===== src/rtl/img_arb_pkg.sv =====
// Shared constants and types for the image-memory arbiter.
package img_arb_pkg;

  localparam int unsigned IMG_ADDR_W = 16;
  localparam int unsigned IMG_DATA_W = 8;
  localparam int unsigned IMG_RD_LAT = 2;
  localparam int unsigned MAX_REQ    = 4;
  localparam int unsigned PORT_IDX_W = $clog2(MAX_REQ);

  typedef logic [PORT_IDX_W-1:0] port_idx_t;

  // One entry of the read-return tag pipeline.
  typedef struct packed {
    logic      valid;
    port_idx_t port;
  } rd_tag_t;

endpackage


===== src/rtl/img_mem_arb_if.sv =====
// Requester and memory-pin bundle of the image-memory arbiter.
// slave: arbiter side; master: requesters plus memory side.
interface img_mem_arb_if #(
  parameter int unsigned N_REQ  = 2,
  parameter int unsigned ADDR_W = 16,
  parameter int unsigned DATA_W = 8
);
  logic [N_REQ-1:0]        req;
  logic [N_REQ-1:0]        we;
  logic [N_REQ*ADDR_W-1:0] addr;
  logic [N_REQ*DATA_W-1:0] wdata;
  logic [N_REQ-1:0]        gnt;
  logic [N_REQ-1:0]        rvalid;
  logic [DATA_W-1:0]       rdata;
  logic                    img_rd;
  logic                    img_wr;
  logic [ADDR_W-1:0]       img_addr;
  logic [DATA_W-1:0]       img_do;
  logic [DATA_W-1:0]       img_di;

  modport slave (
    input  req, we, addr, wdata, img_di,
    output gnt, rvalid, rdata, img_rd, img_wr, img_addr, img_do
  );

  modport master (
    output req, we, addr, wdata, img_di,
    input  gnt, rvalid, rdata, img_rd, img_wr, img_addr, img_do
  );
endinterface


===== src/rtl/rr_pick.sv =====
// Combinational one-hot grant picker: round-robin after last_i, or lowest index
// first when IMG_ARB_FIXED_PRIO_EN is defined.
module rr_pick
  import img_arb_pkg::*;
#(
  parameter int unsigned N_REQ = 2
) (
  input  logic [N_REQ-1:0] req_i,
`ifndef IMG_ARB_FIXED_PRIO_EN
  input  port_idx_t        last_i,
`endif
  output logic [N_REQ-1:0] gnt_o
);

`ifdef IMG_ARB_FIXED_PRIO_EN
  // Isolate the lowest set bit.
  always_comb begin
    gnt_o = req_i & (~req_i + N_REQ'(1));
  end
`else
  logic found;

  always_comb begin
    gnt_o = '0;
    found = 1'b0;
    for (int unsigned off = 1; off <= N_REQ; off++) begin
      for (int unsigned k = 0; k < N_REQ; k++) begin
        if (!found && req_i[k] && (((32'(last_i) + off) % N_REQ) == k)) begin
          gnt_o[k] = 1'b1;
          found    = 1'b1;
        end
      end
    end
  end
`endif

endmodule


===== src/rtl/img_mem_arb.sv =====
// Single-port image memory arbiter: one access per cycle, registered memory
// command, 2-cycle read return. Define IMG_ARB_FIXED_PRIO_EN for fixed priority.
module img_mem_arb
  import img_arb_pkg::*;
#(
  parameter int unsigned N_REQ  = 2,
  parameter int unsigned ADDR_W = IMG_ADDR_W,
  parameter int unsigned DATA_W = IMG_DATA_W
) (
  input logic          clk,
  input logic          reset,
  img_mem_arb_if.slave bus_io
);

  logic [N_REQ-1:0]  gnt;
  logic              acc;
  port_idx_t         acc_idx;
  logic              sel_we;
  logic [ADDR_W-1:0] sel_addr;
  logic [DATA_W-1:0] sel_wdata;

  logic              img_rd_q, img_wr_q;
  logic [ADDR_W-1:0] img_addr_q;
  logic [DATA_W-1:0] img_do_q;
  rd_tag_t           tag_d;
  rd_tag_t           tag_q [IMG_RD_LAT];

`ifndef IMG_ARB_FIXED_PRIO_EN
  port_idx_t last_q, last_d;
`endif

  rr_pick #(
    .N_REQ  (N_REQ)
  ) u_pick (
    .req_i  (bus_io.req),
`ifndef IMG_ARB_FIXED_PRIO_EN
    .last_i (last_q),
`endif
    .gnt_o  (gnt)
  );

  assign acc = |(bus_io.req & gnt);

  always_comb begin
    acc_idx   = '0;
    sel_we    = 1'b0;
    sel_addr  = '0;
    sel_wdata = '0;
    for (int unsigned k = 0; k < N_REQ; k++) begin
      if (gnt[k]) begin
        acc_idx   = port_idx_t'(k);
        sel_we    = bus_io.we[k];
        sel_addr  = bus_io.addr[k*ADDR_W +: ADDR_W];
        sel_wdata = bus_io.wdata[k*DATA_W +: DATA_W];
      end
    end
    tag_d = '{valid: acc & ~sel_we, port: acc_idx};
`ifndef IMG_ARB_FIXED_PRIO_EN
    last_d = acc ? acc_idx : last_q;
`endif
  end

  // Async reset also flushes in-flight read tags, so no rvalid follows.
  always_ff @(posedge clk or negedge reset) begin
    if (!reset) begin
      img_rd_q   <= 1'b0;
      img_wr_q   <= 1'b0;
      img_addr_q <= '0;
      img_do_q   <= '0;
      for (int i = 0; i < IMG_RD_LAT; i++) tag_q[i] <= '0;
`ifndef IMG_ARB_FIXED_PRIO_EN
      last_q     <= port_idx_t'(N_REQ - 1);
`endif
    end else begin
      img_rd_q <= acc & ~sel_we;
      img_wr_q <= acc & sel_we;
      if (acc) begin
        img_addr_q <= sel_addr;
        img_do_q   <= sel_wdata;
      end
      tag_q[0] <= tag_d;
      for (int i = 1; i < IMG_RD_LAT; i++) tag_q[i] <= tag_q[i-1];
`ifndef IMG_ARB_FIXED_PRIO_EN
      last_q <= last_d;
`endif
    end
  end

  always_comb begin
    bus_io.rvalid = '0;
    for (int unsigned k = 0; k < N_REQ; k++) begin
      bus_io.rvalid[k] = tag_q[IMG_RD_LAT-1].valid &&
                         (tag_q[IMG_RD_LAT-1].port == port_idx_t'(k));
    end
  end

  assign bus_io.gnt      = gnt;
  assign bus_io.rdata    = bus_io.img_di;
  assign bus_io.img_rd   = img_rd_q;
  assign bus_io.img_wr   = img_wr_q;
  assign bus_io.img_addr = img_addr_q;
  assign bus_io.img_do   = img_do_q;

endmodule


===== src/flat_wrapper.sv =====
// flat-port wrapper written by rule: the top's interface ports become plain ports
module img_mem_arb_flat import img_arb_pkg::*;
#(
  parameter int unsigned N_REQ  = 2,
  parameter int unsigned ADDR_W = IMG_ADDR_W,
  parameter int unsigned DATA_W = IMG_DATA_W
)
  (clk, reset, bus_io_req, bus_io_we, bus_io_addr, bus_io_wdata, bus_io_img_di, bus_io_gnt, bus_io_rvalid, bus_io_rdata, bus_io_img_rd, bus_io_img_wr, bus_io_img_addr, bus_io_img_do);
  img_mem_arb_if #(.N_REQ(N_REQ), .ADDR_W(ADDR_W), .DATA_W(DATA_W)) bus_io_i ();
  input logic clk;
  input logic reset;
  input wire logic [$bits(bus_io_i.req)-1:0] bus_io_req;
  input wire logic [$bits(bus_io_i.we)-1:0] bus_io_we;
  input wire logic [$bits(bus_io_i.addr)-1:0] bus_io_addr;
  input wire logic [$bits(bus_io_i.wdata)-1:0] bus_io_wdata;
  input wire logic [$bits(bus_io_i.img_di)-1:0] bus_io_img_di;
  output wire logic [$bits(bus_io_i.gnt)-1:0] bus_io_gnt;
  output wire logic [$bits(bus_io_i.rvalid)-1:0] bus_io_rvalid;
  output wire logic [$bits(bus_io_i.rdata)-1:0] bus_io_rdata;
  output wire logic [$bits(bus_io_i.img_rd)-1:0] bus_io_img_rd;
  output wire logic [$bits(bus_io_i.img_wr)-1:0] bus_io_img_wr;
  output wire logic [$bits(bus_io_i.img_addr)-1:0] bus_io_img_addr;
  output wire logic [$bits(bus_io_i.img_do)-1:0] bus_io_img_do;
  assign bus_io_i.req = bus_io_req;
  assign bus_io_i.we = bus_io_we;
  assign bus_io_i.addr = bus_io_addr;
  assign bus_io_i.wdata = bus_io_wdata;
  assign bus_io_i.img_di = bus_io_img_di;
  assign bus_io_gnt = bus_io_i.gnt;
  assign bus_io_rvalid = bus_io_i.rvalid;
  assign bus_io_rdata = bus_io_i.rdata;
  assign bus_io_img_rd = bus_io_i.img_rd;
  assign bus_io_img_wr = bus_io_i.img_wr;
  assign bus_io_img_addr = bus_io_i.img_addr;
  assign bus_io_img_do = bus_io_i.img_do;
  img_mem_arb #(.N_REQ(N_REQ), .ADDR_W(ADDR_W), .DATA_W(DATA_W)) u_core (.clk(clk), .reset(reset), .bus_io(bus_io_i));
endmodule

===== config.mk =====
export PLATFORM = asap7
export DESIGN_NAME = img_mem_arb_flat
export DESIGN_NICKNAME = d
export VERILOG_FILES = /design/src/rtl/img_arb_pkg.sv /design/src/rtl/img_mem_arb_if.sv /design/src/rtl/rr_pick.sv /design/src/rtl/img_mem_arb.sv /design/src/flat_wrapper.sv
export SDC_FILE = /design/constraint.sdc
export NUM_CORES = 1
export LEC_CHECK = 0
export BUFFER_PORTS_ARGS = -buffer_cell BUFx2_ASAP7_75t_R
export CAP_MARGIN = 25
export CORE_MARGIN = 1
export CORE_UTILIZATION = 30
export CORNER = TC
export DETAILED_ROUTE_END_ITERATION = 10
export PLACE_DENSITY = 0.68
export RECOVER_POWER = 100
export SETUP_SLACK_MARGIN = 20.0
export SLEW_MARGIN = 0
export SYNTH_ARGS = -nofsm -noshare
export SYNTH_HDL_FRONTEND = slang
export SYNTH_HIERARCHICAL = 1
export SYNTH_MINIMUM_KEEP_SIZE = 0
export SYNTH_SLANG_ARGS = --single-unit

===== constraint.sdc =====
# times in ps, capacitances in fF
create_clock -name clk -period 399 [get_ports clk]
set_input_delay 79.8 -clock clk [delete_from_list [all_inputs] [get_ports clk]]
set_output_delay 79.8 -clock clk [all_outputs]
set_load 1 [all_outputs]

Yosys cells after proc, flatten, opt, wreduce, memory -nomap -nowiden
Index checks and enable logic that the tools add are counted.
- register bits after elaboration: 30
- bits of input ports: 62
- output and inout port bits: 38
- word-level logic and storage cells: 44
- $add $sub $neg: 2
- equality and inequality tests: 1
- multiplexer cells: 13
- bitwise gates (word level): 4
- reduce and logical (&&, ||, !) cells: 16
- operator list (kind ; count):
    $logic_not A32 Y1 ; 2
    $mux W16 ; 2
    $mux W8 ; 2
    $logic_and A1 B1 Y1 ; 9
    $mux W1 ; 9
    $logic_not A1 Y1 ; 3
    $add A1 B1 Y1 const B ; 2
    $and A1 B1 Y1 ; 2
    $and A2 B2 Y2 ; 1
    $logic_not A2 Y1 ; 1
    $reduce_or A2 Y1 ; 1
    $eq A1 B1 Y1 const B ; 1
    $not A1 Y1 ; 1

Longest topological paths before layout
Gate-level depths: netlist of the first run.
- word-level depth: 19
- gate-level depth with buffers: 7
- mapped depth without buffers: 5

By module
Netlist of the first run, hierarchy kept.
- by module, submodules not included (module ; instances ; cells an instance ; area an instance (um2) ; seq. area each (um2)):
    img_mem_arb ; 1 ; 190 ; 25.559 ; 11.372
    rr_pick ; 1 ; 3 ; 0.277 ; 0.000

Worst setup path before layout of the first run
No wires, ideal clock.
- kind: input to register
- start point: in bus_io_req[1]
- end point: reg u_core.img_addr_q[10], in the netlist u_core/bus_io.img_addr[10]
- setup time: 24.2 ps
- arrival time: 230.1 ps
- required time: 374.8 ps
- slack: 144.7 ps
- cell stages on the path: 7
- path buffers: 2
- cell sequence: INVx2 OA21x2 BUFx3 BUFx3 NAND2x1 OA211x2 AOI21x1
- elaborated cells on any way between the ends: 17
- classes of those cells: mux (7); bitwise (1); reduce/logical (9)
- RTL lines (item ; line ; RTL):
    start: declaration ; flat_wrapper.sv:12 ; input wire logic [$bits(bus_io_i.req)-1:0] bus_io_req;
    $logic_and A1 B1 Y1 (*) (2 in a row) ; rr_pick.sv:28 ; if (!found && req_i[k] && (((32'(last_i) + off) % N_REQ) == k)) begin
    $mux W1 (*) ; rr_pick.sv:28 ;
    $logic_not A1 Y1 (*) ; rr_pick.sv:28 ;
    $logic_and A1 B1 Y1 (*) (2 in a row) ; rr_pick.sv:28 ;
    $mux W1 (*) ; rr_pick.sv:28 ;
    via bus_io_gnt[0] ; flat_wrapper.sv:17 ; output wire logic [$bits(bus_io_i.gnt)-1:0] bus_io_gnt;
    $mux W16 or $and A2 B2 Y2 (tied branches) ; img_mem_arb.sv:50, img_mem_arb.sv:42 ;
    $mux W16 or $reduce_or A2 Y1 (tied branches) ; img_mem_arb.sv:50, img_mem_arb.sv:42 ;
    end signal: assignment ; img_mem_arb.sv:78 ; img_addr_q <= sel_addr;
    end: declaration ; img_mem_arb.sv:23 ; logic [ADDR_W-1:0] img_addr_q;
Mark *: on every way through the listed nets, which the timed path passes. The rest lies on a longest branch.
A chain may end at the register's enable or synchronous reset.

Final worst setup path of the first run
- start point: reg u_core.last_q[0]
- end point: out bus_io_gnt[0]
- word-level cells in the longest chain between the ends: 12
- elaborated cells on any way between the ends: 14
- classes of those cells: add/sub (2); mux (3); reduce/logical (9)
- RTL lines (item ; line ; RTL):
    start: declaration ; img_mem_arb.sv:29 ; port_idx_t last_q, last_d;
    start signal: assignment ; img_mem_arb.sv:72 ; last_q <= port_idx_t'(N_REQ - 1);
    start signal: assignment ; img_mem_arb.sv:84 ; last_q <= last_d;
    $add A1 B1 Y1 ; rr_pick.sv:28 ;
    $logic_not A32 Y1 ; rr_pick.sv:28 ;
    $logic_and A1 B1 Y1 ; rr_pick.sv:28 ;
    $mux W1 ; rr_pick.sv:28 ;
    $logic_not A1 Y1 ; rr_pick.sv:28 ;
    $logic_and A1 B1 Y1 (2 in a row) ; rr_pick.sv:28 ;
    $mux W1 ; rr_pick.sv:28 ;
    $logic_not A1 Y1 ; rr_pick.sv:28 ;
    $logic_and A1 B1 Y1 (2 in a row) ; rr_pick.sv:28 ;
    $mux W1 (*) ; rr_pick.sv:28 ;
    end: declaration ; flat_wrapper.sv:17 ;
Every way passes the cells marked *; elsewhere a longest branch is shown, timed or not.

==> summary.md, run 1 <==
The flow ran to the end, and the final reports show no timing, DRC or antenna violations. The tree built by TritonCTS fans out to 30 sinks. For the clock share of power, the log shows 0.236. The fraction of registers with async set or reset after synthesis was 1.00; the final hold violation count was 0. The largest net degree at the start of global routing was 53; the net count of the finished layout was 355.

The number of gates resized after cts came out at 0. In this run the worst hold path is classified as reg -> reg. Die boundary height: 11.3 um. The worst slew margin relative to its limit was 0.571; the initial DRC count was 65.

After detailed routing, the average wire length per cell comes to 1.46 um. For flop-to-flop paths, the worst setup slack is 78 ps. The die covers 127 sq um. Traced cell by cell, the critical path runs through INVx1 > OA21x2 > BUFx6f > BUFx2. In this run the tool buffered the top-level ports with 83 buffer cells.

Leakage power: 21.7 nW. 100 I/O pins were placed. For the power share of the combinational group, the log shows 0.347. Dividing the synthesized area by the synthesized cell count gives 0.134 sq um. Setup repair after global routing left no endpoint under its margin. The critical path runs through a total of 4 cells. The share of post-route cells with drive strength above 1 came out at 0.422. After layout, the design draws a total of 0.285 mW.

The run gives 0.305 as the initial standard-cell utilization of the core. The run gives 182 um as the sum of routed wire segments on M2. The total area inside the core boundary comes to 84.8 sq um. Power per unit of standard cell area: 8260 nW/um^2. Buffers inserted during clock tree synthesis total 5. In this run, placement finished with an instance count of 354. The number of global-route vias before repair came out at 2111. The logs give 0 ps for the total negative slack for setup checks and 410 um for the HPWL reported at the end of detailed placement. The startpoint identified for the worst hold timing path is u_core/tag_q[3].

The sequential-to-total area share from yosys stat was 0.440; the number of max-cap violations was 0. The tools report the wire length of the first global-routing pass as 883 um. After detailed routing, the number of remaining DRC violations is 0.

TritonCTS built the clock tree. The remaining number of nets flagged by the antenna check after routing was 0. The worst reg2reg path startpoint is u_core/last_q[0].

The tools report the M4 layer wire length in the routed design as 67 um. The largest voltage drop on the vdd net is 0.00192 V, and the area overhead of the layout relative to synthesis is 33.6%. The routed design could run at a clock period as short as 344 ps. Detailed routing inserted a total of 1965 vias. The finished layout holds 362 standard cells, fillers aside.

The cell sitting at the root of the clock tree is a BUFx2_ASAP7_75t_R. The analysis attributes to net switching a power of 0.0948 mW. The most used flip-flop cell after synthesis is DFFASRHQNx1_ASAP7_75t_R.

STA puts the critical path data arrival time at 264 ps. Measured in cells, the most critical reg-to-reg path has a length of 6. Type of the worst setup path: reg -> out. The number of buffers between clock root and the deepest sink is 2, and the worst path buffer plus inverter count is 3. The Yosys step of the flow raised 34 warnings. In this run the post-CTS setup repair buffer count came out at 0. The critical path's largest stage delay was 69 ps; the row count was 34. The portion of the clock cycle consumed by the worst path in the final layout works out to 0.861.

Grouping stages by cell kind, the critical path spends the most delay in buffers and inverters. STA classifies the critical path endpoint as a primary output. The number of antenna diodes in the final layout is 0.

The switching power as a share of total power was 0.333; the sequential cell fraction of total power was 0.417. The total length of routed M3 wires was 237 um. After synthesis the cells add up to 25.8 sq um. At the worst endpoint, the required time is 319 ps.

The worst setup path is launched from a flip-flop. The max-slew violation count is 0, and the clock-pin slew reported for the worst setup and hold paths after clock tree synthesis is 30 ps. The routed design has 527 um of wire. In the routed layout, each cell is associated on average with a via count of 5.43.

The clock tree synthesis step divided the H-tree into 2 levels. The first-pass iteration count of the detailed router was 2; the top achievable clock speed was 2.91 GHz. The cell depth of the worst hold path was 1. With fillers left out, the area of the finished cells amounts to 34.5 sq um. The worst register-to-register path ends at u_core/bus_io.img_addr[12].

The global route total overflow is 0, and the flip-flop and latch count after synthesis is 30. The run gives 0.516 as the weighted congestion reported at the end of routability-driven placement. The internal power of the cells totals 0.190 mW.

Across all hold checks on the routed design, the worst slack comes to 43.6 ps. For the pin with the worst max-slew slack, the measured transition is 137 ps. Setup violations remaining at the end of the flow were counted as 0. Between clock sinks in the finished design, the worst skew comes to 5.02 ps. Synthesis handed over a netlist of 193 instances. The maximum fanout count along the critical path was 18. The tools report the global routing usage summed across all routing layers as 0.0548. The largest individual stage delay along the critical path comes from the cell DFFASRHQNx1_ASAP7_75t_R. In this run the cell area measured after placement is 33.7 sq um. For the number of fill cells in the layout, the log shows 473. The tools report the end of the worst hold path as u_core/tag_q[0]. The width of the die works out to 11.3 um.

The latest clock arrival within the worst-skew pair is 50 ps. The synthesized netlist contains 17 unique library cells. Buffers inserted to repair hold after CTS numbered 0.
==> cells by family (layout without fill, tap and decap cells) <==
| family | Yosys count | in the layout | synth area share |
|---|---|---|---|
| AO/OA/AOI/OAI | 56 | 56 | 0.252 |
| AND/OR/NAND/NOR | 54 | 54 | 0.183 |
| buffers and inverters | 51 | 124 | 0.122 |
| flip-flops | 30 | 30 | 0.440 |
| other | 2 | 30 | 0.00339 |
==> final cells by class <==
class	count	area (sq um)	share of cell area
Tap cell	68	1.98	0.0574
Sequential cell	30	11.4	0.329
Inverter	30	1.33	0.0384
Multi-Input combinational cell	110	11.2	0.325
Tie cell	30	1.31	0.0380
Timing Repair Buffer	86	6.42	0.186
Clock buffer	8	0.889	0.0258
==> Yosys cell counts, types with 2 or more instances <==
cell type                 n  area share
BUFx6f_ASAP7_75t_R        3       0.017
AO21x1_ASAP7_75t_R        2      0.0068
INVx1_ASAP7_75t_R        29       0.049
BUFx3_ASAP7_75t_R         5       0.017
NAND2x1_ASAP7_75t_R      50        0.17
OA21x2_ASAP7_75t_R        2      0.0079
DFFASRHQNx1_ASAP7_75t_R  30        0.44
AOI21x1_ASAP7_75t_R      26        0.12
OA211x2_ASAP7_75t_R      24        0.11
AND2x2_ASAP7_75t_R        2      0.0068
NOR2x1_ASAP7_75t_R        2      0.0068
BUFx2_ASAP7_75t_R        13       0.037
==> sequential cells by signal, summed over array words and instances (netlist names) <==
name and cells:
u_core/tag_q 4, u_core/last_q 1, u_core/bus_io.img_do 8, u_core/bus_io.img_addr 16, u_core/bus_io.img_wr 1
==> per-stage QoR <==
step / util / setup slack [ps]
floorplan: - / 145
global placement: 0.397 / 76.5
detailed placement: 0.397 / 73.1
CTS: 0.407 / 52.8
global route: 0.407 / 41.1
finish: 0.407 / 55.3
==> metal layers <==
layer	up-vias	GRT usage	part of all wire
M1	777	-	-
M2	1010	0.106	0.35
M3	119	0.105	0.45
M4	55	0.0352	0.13
M5	4	0.0235	0.074
M6	0	0.00103	0
M7	-	0	0
==> cell usage in the layout, fill, tap and decap left out, types with 2 or more instances in the layout <==
cell type,netlist,layout
BUFx2_ASAP7_75t_R,13,89
NAND2x1_ASAP7_75t_R,50,50
DFFASRHQNx1_ASAP7_75t_R,30,30
TIEHIx1_ASAP7_75t_R,1,30
INVx1_ASAP7_75t_R,29,29
AOI21x1_ASAP7_75t_R,26,26
OA211x2_ASAP7_75t_R,24,24
BUFx8_ASAP7_75t_R,0,3
BUFx6f_ASAP7_75t_R,3,2
OA21x2_ASAP7_75t_R,2,2
AND2x2_ASAP7_75t_R,2,2
NOR2x1_ASAP7_75t_R,2,2
AO21x1_ASAP7_75t_R,2,2
==> power by group through the flow <==
| stage | Sequential (mW) | Combinational (mW) | Clock [mW] |
|---|---|---|---|
| after floorplan | 0.119 | 0.0672 | 0 |
| after global placement | 0.122 | 0.0995 | 0 |
| after detailed placement | 0.122 | 0.100 | 0 |
| after CTS | 0.119 | 0.100 | 0.0684 |
| after global routing | 0.121 | 0.106 | 0.0717 |
| final | 0.119 | 0.0988 | 0.0673 |
==> worst max-delay path by stage <==
stage,endpoint,slack [ps],start
finish,bus_io_gnt[0],55,u_core/last_q[0]
global route,bus_io_gnt[0],41,u_core/last_q[0]
CTS,bus_io_gnt[0],53,u_core/last_q[0]
detailed placement,u_core/bus_io.img_addr[12],73,bus_io_req[1]
global placement,u_core/bus_io.img_addr[11],76,bus_io_req[1]
floorplan,u_core/bus_io.img_addr[10],145,bus_io_req[1]
==> worst register-to-register path: stages (launching register included) <==
cell	delay (ps)
DFFASRHQNx1_ASAP7_75t_R	69
INVx1_ASAP7_75t_R	20
OA21x2_ASAP7_75t_R	54
BUFx6f_ASAP7_75t_R	44
AOI22x1_ASAP7_75t_R	14
BUFx2_ASAP7_75t_R	66
AOI21x1_ASAP7_75t_R	33
Note: power is estimated with default switching activity, not from simulation.
==> run 2: changes to the inputs <==
CTS_CLUSTER_SIZE = 16   (was not set)
MAX_ROUTING_LAYER = M5   (was not set)
clock period = 410 ps   (was 399 ps; I/O delays follow)
==> summary.md, run 2 (same netlist as run 1, synthesis figures left out) <==
The run finished with clean final reports. The worst setup path is captured at a flip-flop. The finished cells cover 34.4 sq um. The run gives 355 as the net count of the finished layout. For this design, the slowest cell found on the critical path is AO22x1_ASAP7_75t_R.

The most common cell after layout, fill and taps aside is BUFx2_ASAP7_75t_R. The tools report the initial standard-cell utilization of the core as 0.305. Switching power as a share of total power: 0.341.

The setup slack of the worst register-to-register path is 81 ps. The share of post-route cells with drive strength above 1 came out at 0.418. The logs give 0 for the antenna cell count and 0.0939 mW for the switching power summed over all nets. The first routing iteration left 51 violations.

Entering global routing, the biggest net connects 53 pins. In this run, post-CTS repair resized a total of 0 instances. After detailed routing, the number of remaining DRC violations is 0. The largest single stage delay on the critical path is 83 ps. The count of buffers from port buffering is 83, and the remaining number of nets flagged by the antenna check after routing is 0. The register with the most flip-flops in the layout has 16 of them.

Setup violations remaining at the end of the flow were counted as 0. The first detailed-routing pass took 3 iterations. The tools report the full die area as 127 sq um. The placed instances occupy a cell area of 33.6 sq um. Clock tree synthesis selected as its root buffer the cell BUFx2_ASAP7_75t_R. The worst slew margin relative to its limit is 0.564. For the number of post-CTS setup repair buffers, the log shows 0.

The kind of launch point of the worst setup path was a flip-flop. The depth of the most critical reg-to-reg path came out at 5. The number of max-cap violations is 0, and the core outline area is 84.8 sq um. Data on the critical path is required at its endpoint by 441 ps. The row count was 34. The number of buffers between clock root and the deepest sink was 2; the detailed-route wire length per cell was 1.47 um.

Data arrives at the worst endpoint at 359 ps. Across the VDD grid, the largest voltage drop is 0.00153 V. The final hold violation count came out at 0. The tools report the number of hold buffers added after cts as 0.

The width of the die is 11.3 um. Counting I/O delays and the setup requirement, the final critical path takes 329 ps. The maximum fanout count along the critical path is 25, and the portion of the clock cycle consumed by the worst path in the final layout is 0.802. The global route total overflow came out at 0.

For the pin with the worst max-slew slack, the measured transition is 139 ps. Based on the critical path, the design can be clocked at up to 3.04 GHz. The number of top-level pins came out at 100. Routed wire length: 531 um. The most critical setup path has its endpoint at u_core/bus_io.img_addr[11]. Total power for the finished layout comes to 0.276 mW.

The H-tree was split into 2 levels. The tools report the clock share of power as 0.233. The latest clock arrival within the worst-skew pair was 50 ps; the via count of the routed design was 1985. The die is 11.3 um tall. Launch point of the critical path: u_core/last_q[0]. Setup slack closes at 81.2 ps. The endpoint identified for the worst register-to-register timing path is u_core/bus_io.img_addr[11]. Internal power comes to 0.182 mW. OpenSTA, run right after detailed placement, puts the worst setup slack at 82.3 ps.

The run gives 5 as the total clock buffers created by CTS. TritonCTS built the clock tree. The run gives 2046 as the number of global-route vias before repair.

The tools report the max-slew violation count as 0. Setup repair after global routing left no endpoint under its margin. The area overhead of the layout relative to synthesis was 33.2%; the wire length of the first global-routing pass was 882 um. Weighted congestion reported at the end of routability-driven placement: 0.550.

The startpoint identified for the worst register-to-register timing path is u_core/last_q[0]. The path category of the worst min-delay check was reg -> reg. Clock-pin slew was measured on the worst setup and hold paths at 30 ps. For the end-of-flow core utilization, the log shows 0.406.

The clock net in this run drives a total of 30 sinks. The type of the worst setup path is reg -> reg. The leakage power was 21.6 nW; the sequential cell fraction of total power was 0.419. The clock arrives with 3.97 ps of skew. The tools report the global routing usage summed across all routing layers as 0.0714. The power per unit of standard cell area is 8010 nW/um^2, and the power share of the combinational group is 0.348. In the layout the commonest cells are 89 x BUFx2_ASAP7_75t_R, 50 x NAND2x1_ASAP7_75t_R, 30 x DFFASRHQNx1_ASAP7_75t_R, 30 x TIEHIx1_ASAP7_75t_R, 29 x INVx1_ASAP7_75t_R.

The critical path goes through INVx1 > OA21x2 > AO22x1 > OA211x2 > AOI21x1. After detailed routing, the number of vias per cell comes to 5.48. Summed over all failing endpoints, the final setup total negative slack is 0 ps. The HPWL after detailed placement is 410 um.
run 2: routing by layer:
| layer | global-route usage | routed length (um) |
|---|---|---|
| M3 | 0.105 | 235 |
| M6 | - | 0 |
| M5 | 0.0278 | 42 |
| M2 | 0.111 | 199 |
| M4 | 0.0271 | 54 |
| M7 | - | 0 |
run 2: cell type report:
class | instances | area (sq um)
clock buffer | 7 | 0.773
clock inverter | 1 | 0.0729
fill | 465 | 50.4
inverter | 30 | 1.33
multi-input combinational | 110 | 11.2
sequential | 30 | 11.4
tap | 68 | 1.98
tie | 30 | 1.31
timing repair buffer | 86 | 6.36
run 2: worst min-delay path by stage:
stage / start / to / slack [ps] / depth (start not counted)
floorplan: u_core/tag_q[3] / u_core/tag_q[0] / 47 / 1
global placement: u_core/tag_q[3] / u_core/tag_q[0] / 47 / 1
detailed placement: u_core/tag_q[3] / u_core/tag_q[0] / 48 / 1
CTS: u_core/tag_q[3] / u_core/tag_q[0] / 46 / 1
global route: u_core/tag_q[3] / u_core/tag_q[0] / 47 / 1
finish: u_core/tag_q[3] / u_core/tag_q[0] / 46 / 1
run 2: power by group through the flow:
stage | combinational, mW | sequential [mW] | clock (mW)
after CTS | 0.0976 | 0.116 | 0.0656
after detailed placement | 0.0976 | 0.118 | 0
final | 0.0959 | 0.116 | 0.0642
after global placement | 0.0965 | 0.118 | 0
after global routing | 0.102 | 0.117 | 0.0687
after floorplan | 0.0654 | 0.116 | 0
run 2: metrics by stage:
stage,cells,hold slack [ps]
after floorplan,221,46.6
after global placement,354,46.7
after detailed placement,354,47.8
after CTS,362,46.1
after global routing,362,47.5
final,362,45.7
run 2: worst max-delay path: cells and delay by family, from the launching register on:
kind                   cells  cell delay (ps)
AO/OA/AOI/OAI              4              220
flip-flops                 1               67
buffers and inverters      1               17
==> run 3: changes to the inputs <==
PLACE_DENSITY = 0.7   (was 0.68)
clock period = 280 ps   (was 410 ps; I/O delays follow)
==> summary.md, run 3 (same netlist as run 1, synthesis figures left out) <==
Relative to the synthesized area, the layout overhead comes to 41.7%. Setup violations remaining at the end of the flow were counted as 0. The full die area is 127 sq um, and the cell area after placement is 33.9 sq um.

STA classifies the critical path endpoint as a primary output. The type of the worst setup path is reg -> out. The die boundary height works out to 11.3 um.

The number of global-route vias before repair came out at 2194. The run gives 0 as the max-slew violation count. CTS placed an instance of BUFx2_ASAP7_75t_R at the clock tree root. For the endpoint arrival time on the critical path, the log shows 213 ps. Measured along the x axis, the die boundary spans 11.3 um.

The remaining number of nets flagged by the antenna check after routing is 0, and the number of top-level pins is 100. In the layout the commonest cells are 89 x BUFx2_ASAP7_75t_R, 50 x NAND2x1_ASAP7_75t_R, 30 x DFFASRHQNx1_ASAP7_75t_R, 30 x TIEHIx1_ASAP7_75t_R, 29 x INVx1_ASAP7_75t_R. The H-tree generated during clock tree synthesis spans 2 levels.

The power share of the combinational group is 0.376, and the switching power as a share of total power is 0.334. Detailed-route vias per instance: 5.61. The number of cells on the worst reg-to-reg path is 8. Wires add up to 614 um. Dividing total power by cell area gives a power density of 11700 nW/um^2. The first detailed-routing pass ran for 3 iterations.

Setup repair after global routing could not meet its margin everywhere. The most common cell after layout, fill and taps aside is BUFx2_ASAP7_75t_R. The tools report the global routing usage summed across all routing layers as 0.0786. STA classifies the critical path startpoint as a flip-flop. After floorplanning, the core was divided into 34 placement rows. The worst-case IR drop observed on VDD is 0.00220 V.

The number of sinks on the clock net is 30. The analysis attributes to net switching a power of 0.143 mW. Internal power comes to 0.285 mW. The portion of the clock cycle consumed by the worst path in the final layout is 0.959. The maximum fanout count along the critical path works out to 5. The run gives 485 as the number of fill cells in the layout. For the final database, setup skew stands at 5.07 ps.

Reg-to-reg endpoint: u_core/tag_q[5]. For the pin with the worst max-slew slack, the measured transition is 78.9 ps. The clock period could shrink to 269 ps. Derived from the worst setup path, the maximum achievable clock frequency is 3.72 GHz. Excluding fillers, the count of instances in the completed layout stands at 379. For the initial standard-cell utilization of the core, the log shows 0.305.

The number of flip-flops in the largest register was 16; the post-route worst hold slack was 6.62 ps. Summing all non-filler instances in the final layout gives an area of 36.6 sq um. The logs give 0 for the number of hold buffers added after cts and 0 for the antenna cell count.

The latest clock arrival within the worst-skew pair is 51 ps, and the slack of the critical path is 11.3 ps. The run gives 0 ps as the total negative slack for setup checks. The clock passes through at most 2 buffers. The run gives 13.0 ps as the minimum setup slack after placement.

The setup check on the worst reg-to-reg path leaves a slack of 13 ps. Worst reg2reg path startpoint: u_core/last_q[0]. After detailed placement, the design holds a cell count of 357. The M4 layer wire length in the routed design is 70 um. Post-route DRC violation count: 0. The count of buffers added on input and output ports is 83. The logs give 84.8 sq um for the core outline area and 0 for the global route total overflow. Summed over all cells, the static leakage comes to 24.5 nW. After the first detailed-routing iteration, the DRC count stood at 36.

Entering global routing, the biggest net connects 26 pins. Final hold violation count: 0. The run gives 442 um as the HPWL reported at the end of detailed placement. After clock tree synthesis, the clock-pin slew on the worst setup and hold paths is 31 ps. Summing over every cut layer, the via total after detailed routing is 2127. The weighted congestion reported at the end of routability-driven placement was 0.535.

In this run, CTS created clock tree buffers numbering 5. The share of post-route cells with drive strength above 1 was 0.450. TritonCTS built the clock tree. After detailed routing, the wire length on M2 is 226 um. The run finished with clean final reports. The sequential cell fraction of total power came out at 0.396. The clock share of power is 0.228.

The number of max-cap violations was 0. In the final design database the tool counted 372 nets. The worst slew margin relative to its limit is 0.753, and the wire length of the first global-routing pass is 972 um. Summed over all nets, wire length on M3 after detailed routing comes to 282 um. Path category of the worst min-delay check: in -> async. STA puts the critical path data required time at 224 ps. Detailed-route wire length per cell: 1.62 um.
## run 3: cell types whose count changed in the layout (fill, tap and decap cells not counted), sizes merged
cell / delta
BUF: +17
AO22: +1
INV: -1
## run 3: how the worst max path moves through the flow
stage | start | to
floorplan | u_core/last_q[0] | u_core/bus_io.img_addr[0]
global placement | bus_io_req[1] | u_core/bus_io.img_do[7]
global route | u_core/last_q[0] | bus_io_gnt[1]
detailed placement | bus_io_req[1] | u_core/bus_io.img_addr[6]
finish | u_core/last_q[0] | bus_io_gnt[1]
CTS | u_core/last_q[0] | bus_io_gnt[0]
## run 3: area by class of cell
| class | instances | area [sq um] | area share |
|---|---|---|---|
| Sequential cell | 30 | 11.4 | 0.311 |
| Multi-Input combinational cell | 111 | 11.4 | 0.310 |
| Timing Repair Buffer | 102 | 8.37 | 0.229 |
| Tap cell | 68 | 1.98 | 0.0542 |
| Inverter | 30 | 1.33 | 0.0362 |
| Tie cell | 30 | 1.31 | 0.0358 |
| Clock buffer | 8 | 0.889 | 0.0243 |
## run 3: timing repair
action / 4_1_cts / 5_1_grt
setup buffers: 10 / 1
pin swaps: 2 / 1
gates cloned: 2 / 1
endpoints found under the setup margin: 2 / 28
gates resized for setup: 4 / 16
## run 3: critical path, stage by stage (launching register included)
cell                     delay [ps]
DFFASRHQNx1_ASAP7_75t_R          68
INVx1_ASAP7_75t_R                21
AOI21x1_ASAP7_75t_R              25
BUFx10_ASAP7_75t_R               31
BUFx6f_ASAP7_75t_R               16
## run 3: per-stage QoR
step,power (mW),utilization
global placement,0.316,0.400
floorplan,0.266,-
finish,0.428,0.432
CTS,0.426,0.427
detailed placement,0.318,0.400
global route,0.445,0.432
## run 3: power by group through the flow
stage / combinational [mW] / clock, mW / sequential, mW
finish: 0.161 / 0.0977 / 0.170
floorplan: 0.0958 / 0 / 0.170
CTS: 0.158 / 0.0980 / 0.170
global route: 0.171 / 0.102 / 0.172
detailed placement: 0.145 / 0 / 0.173
global placement: 0.143 / 0 / 0.173
## run 3: layer usage
layer,track usage,share of wire
M5,0.0238,0.055
M3,0.117,0.46
M6,-,0
M4,0.0274,0.11
M2,0.128,0.37
M7,-,0
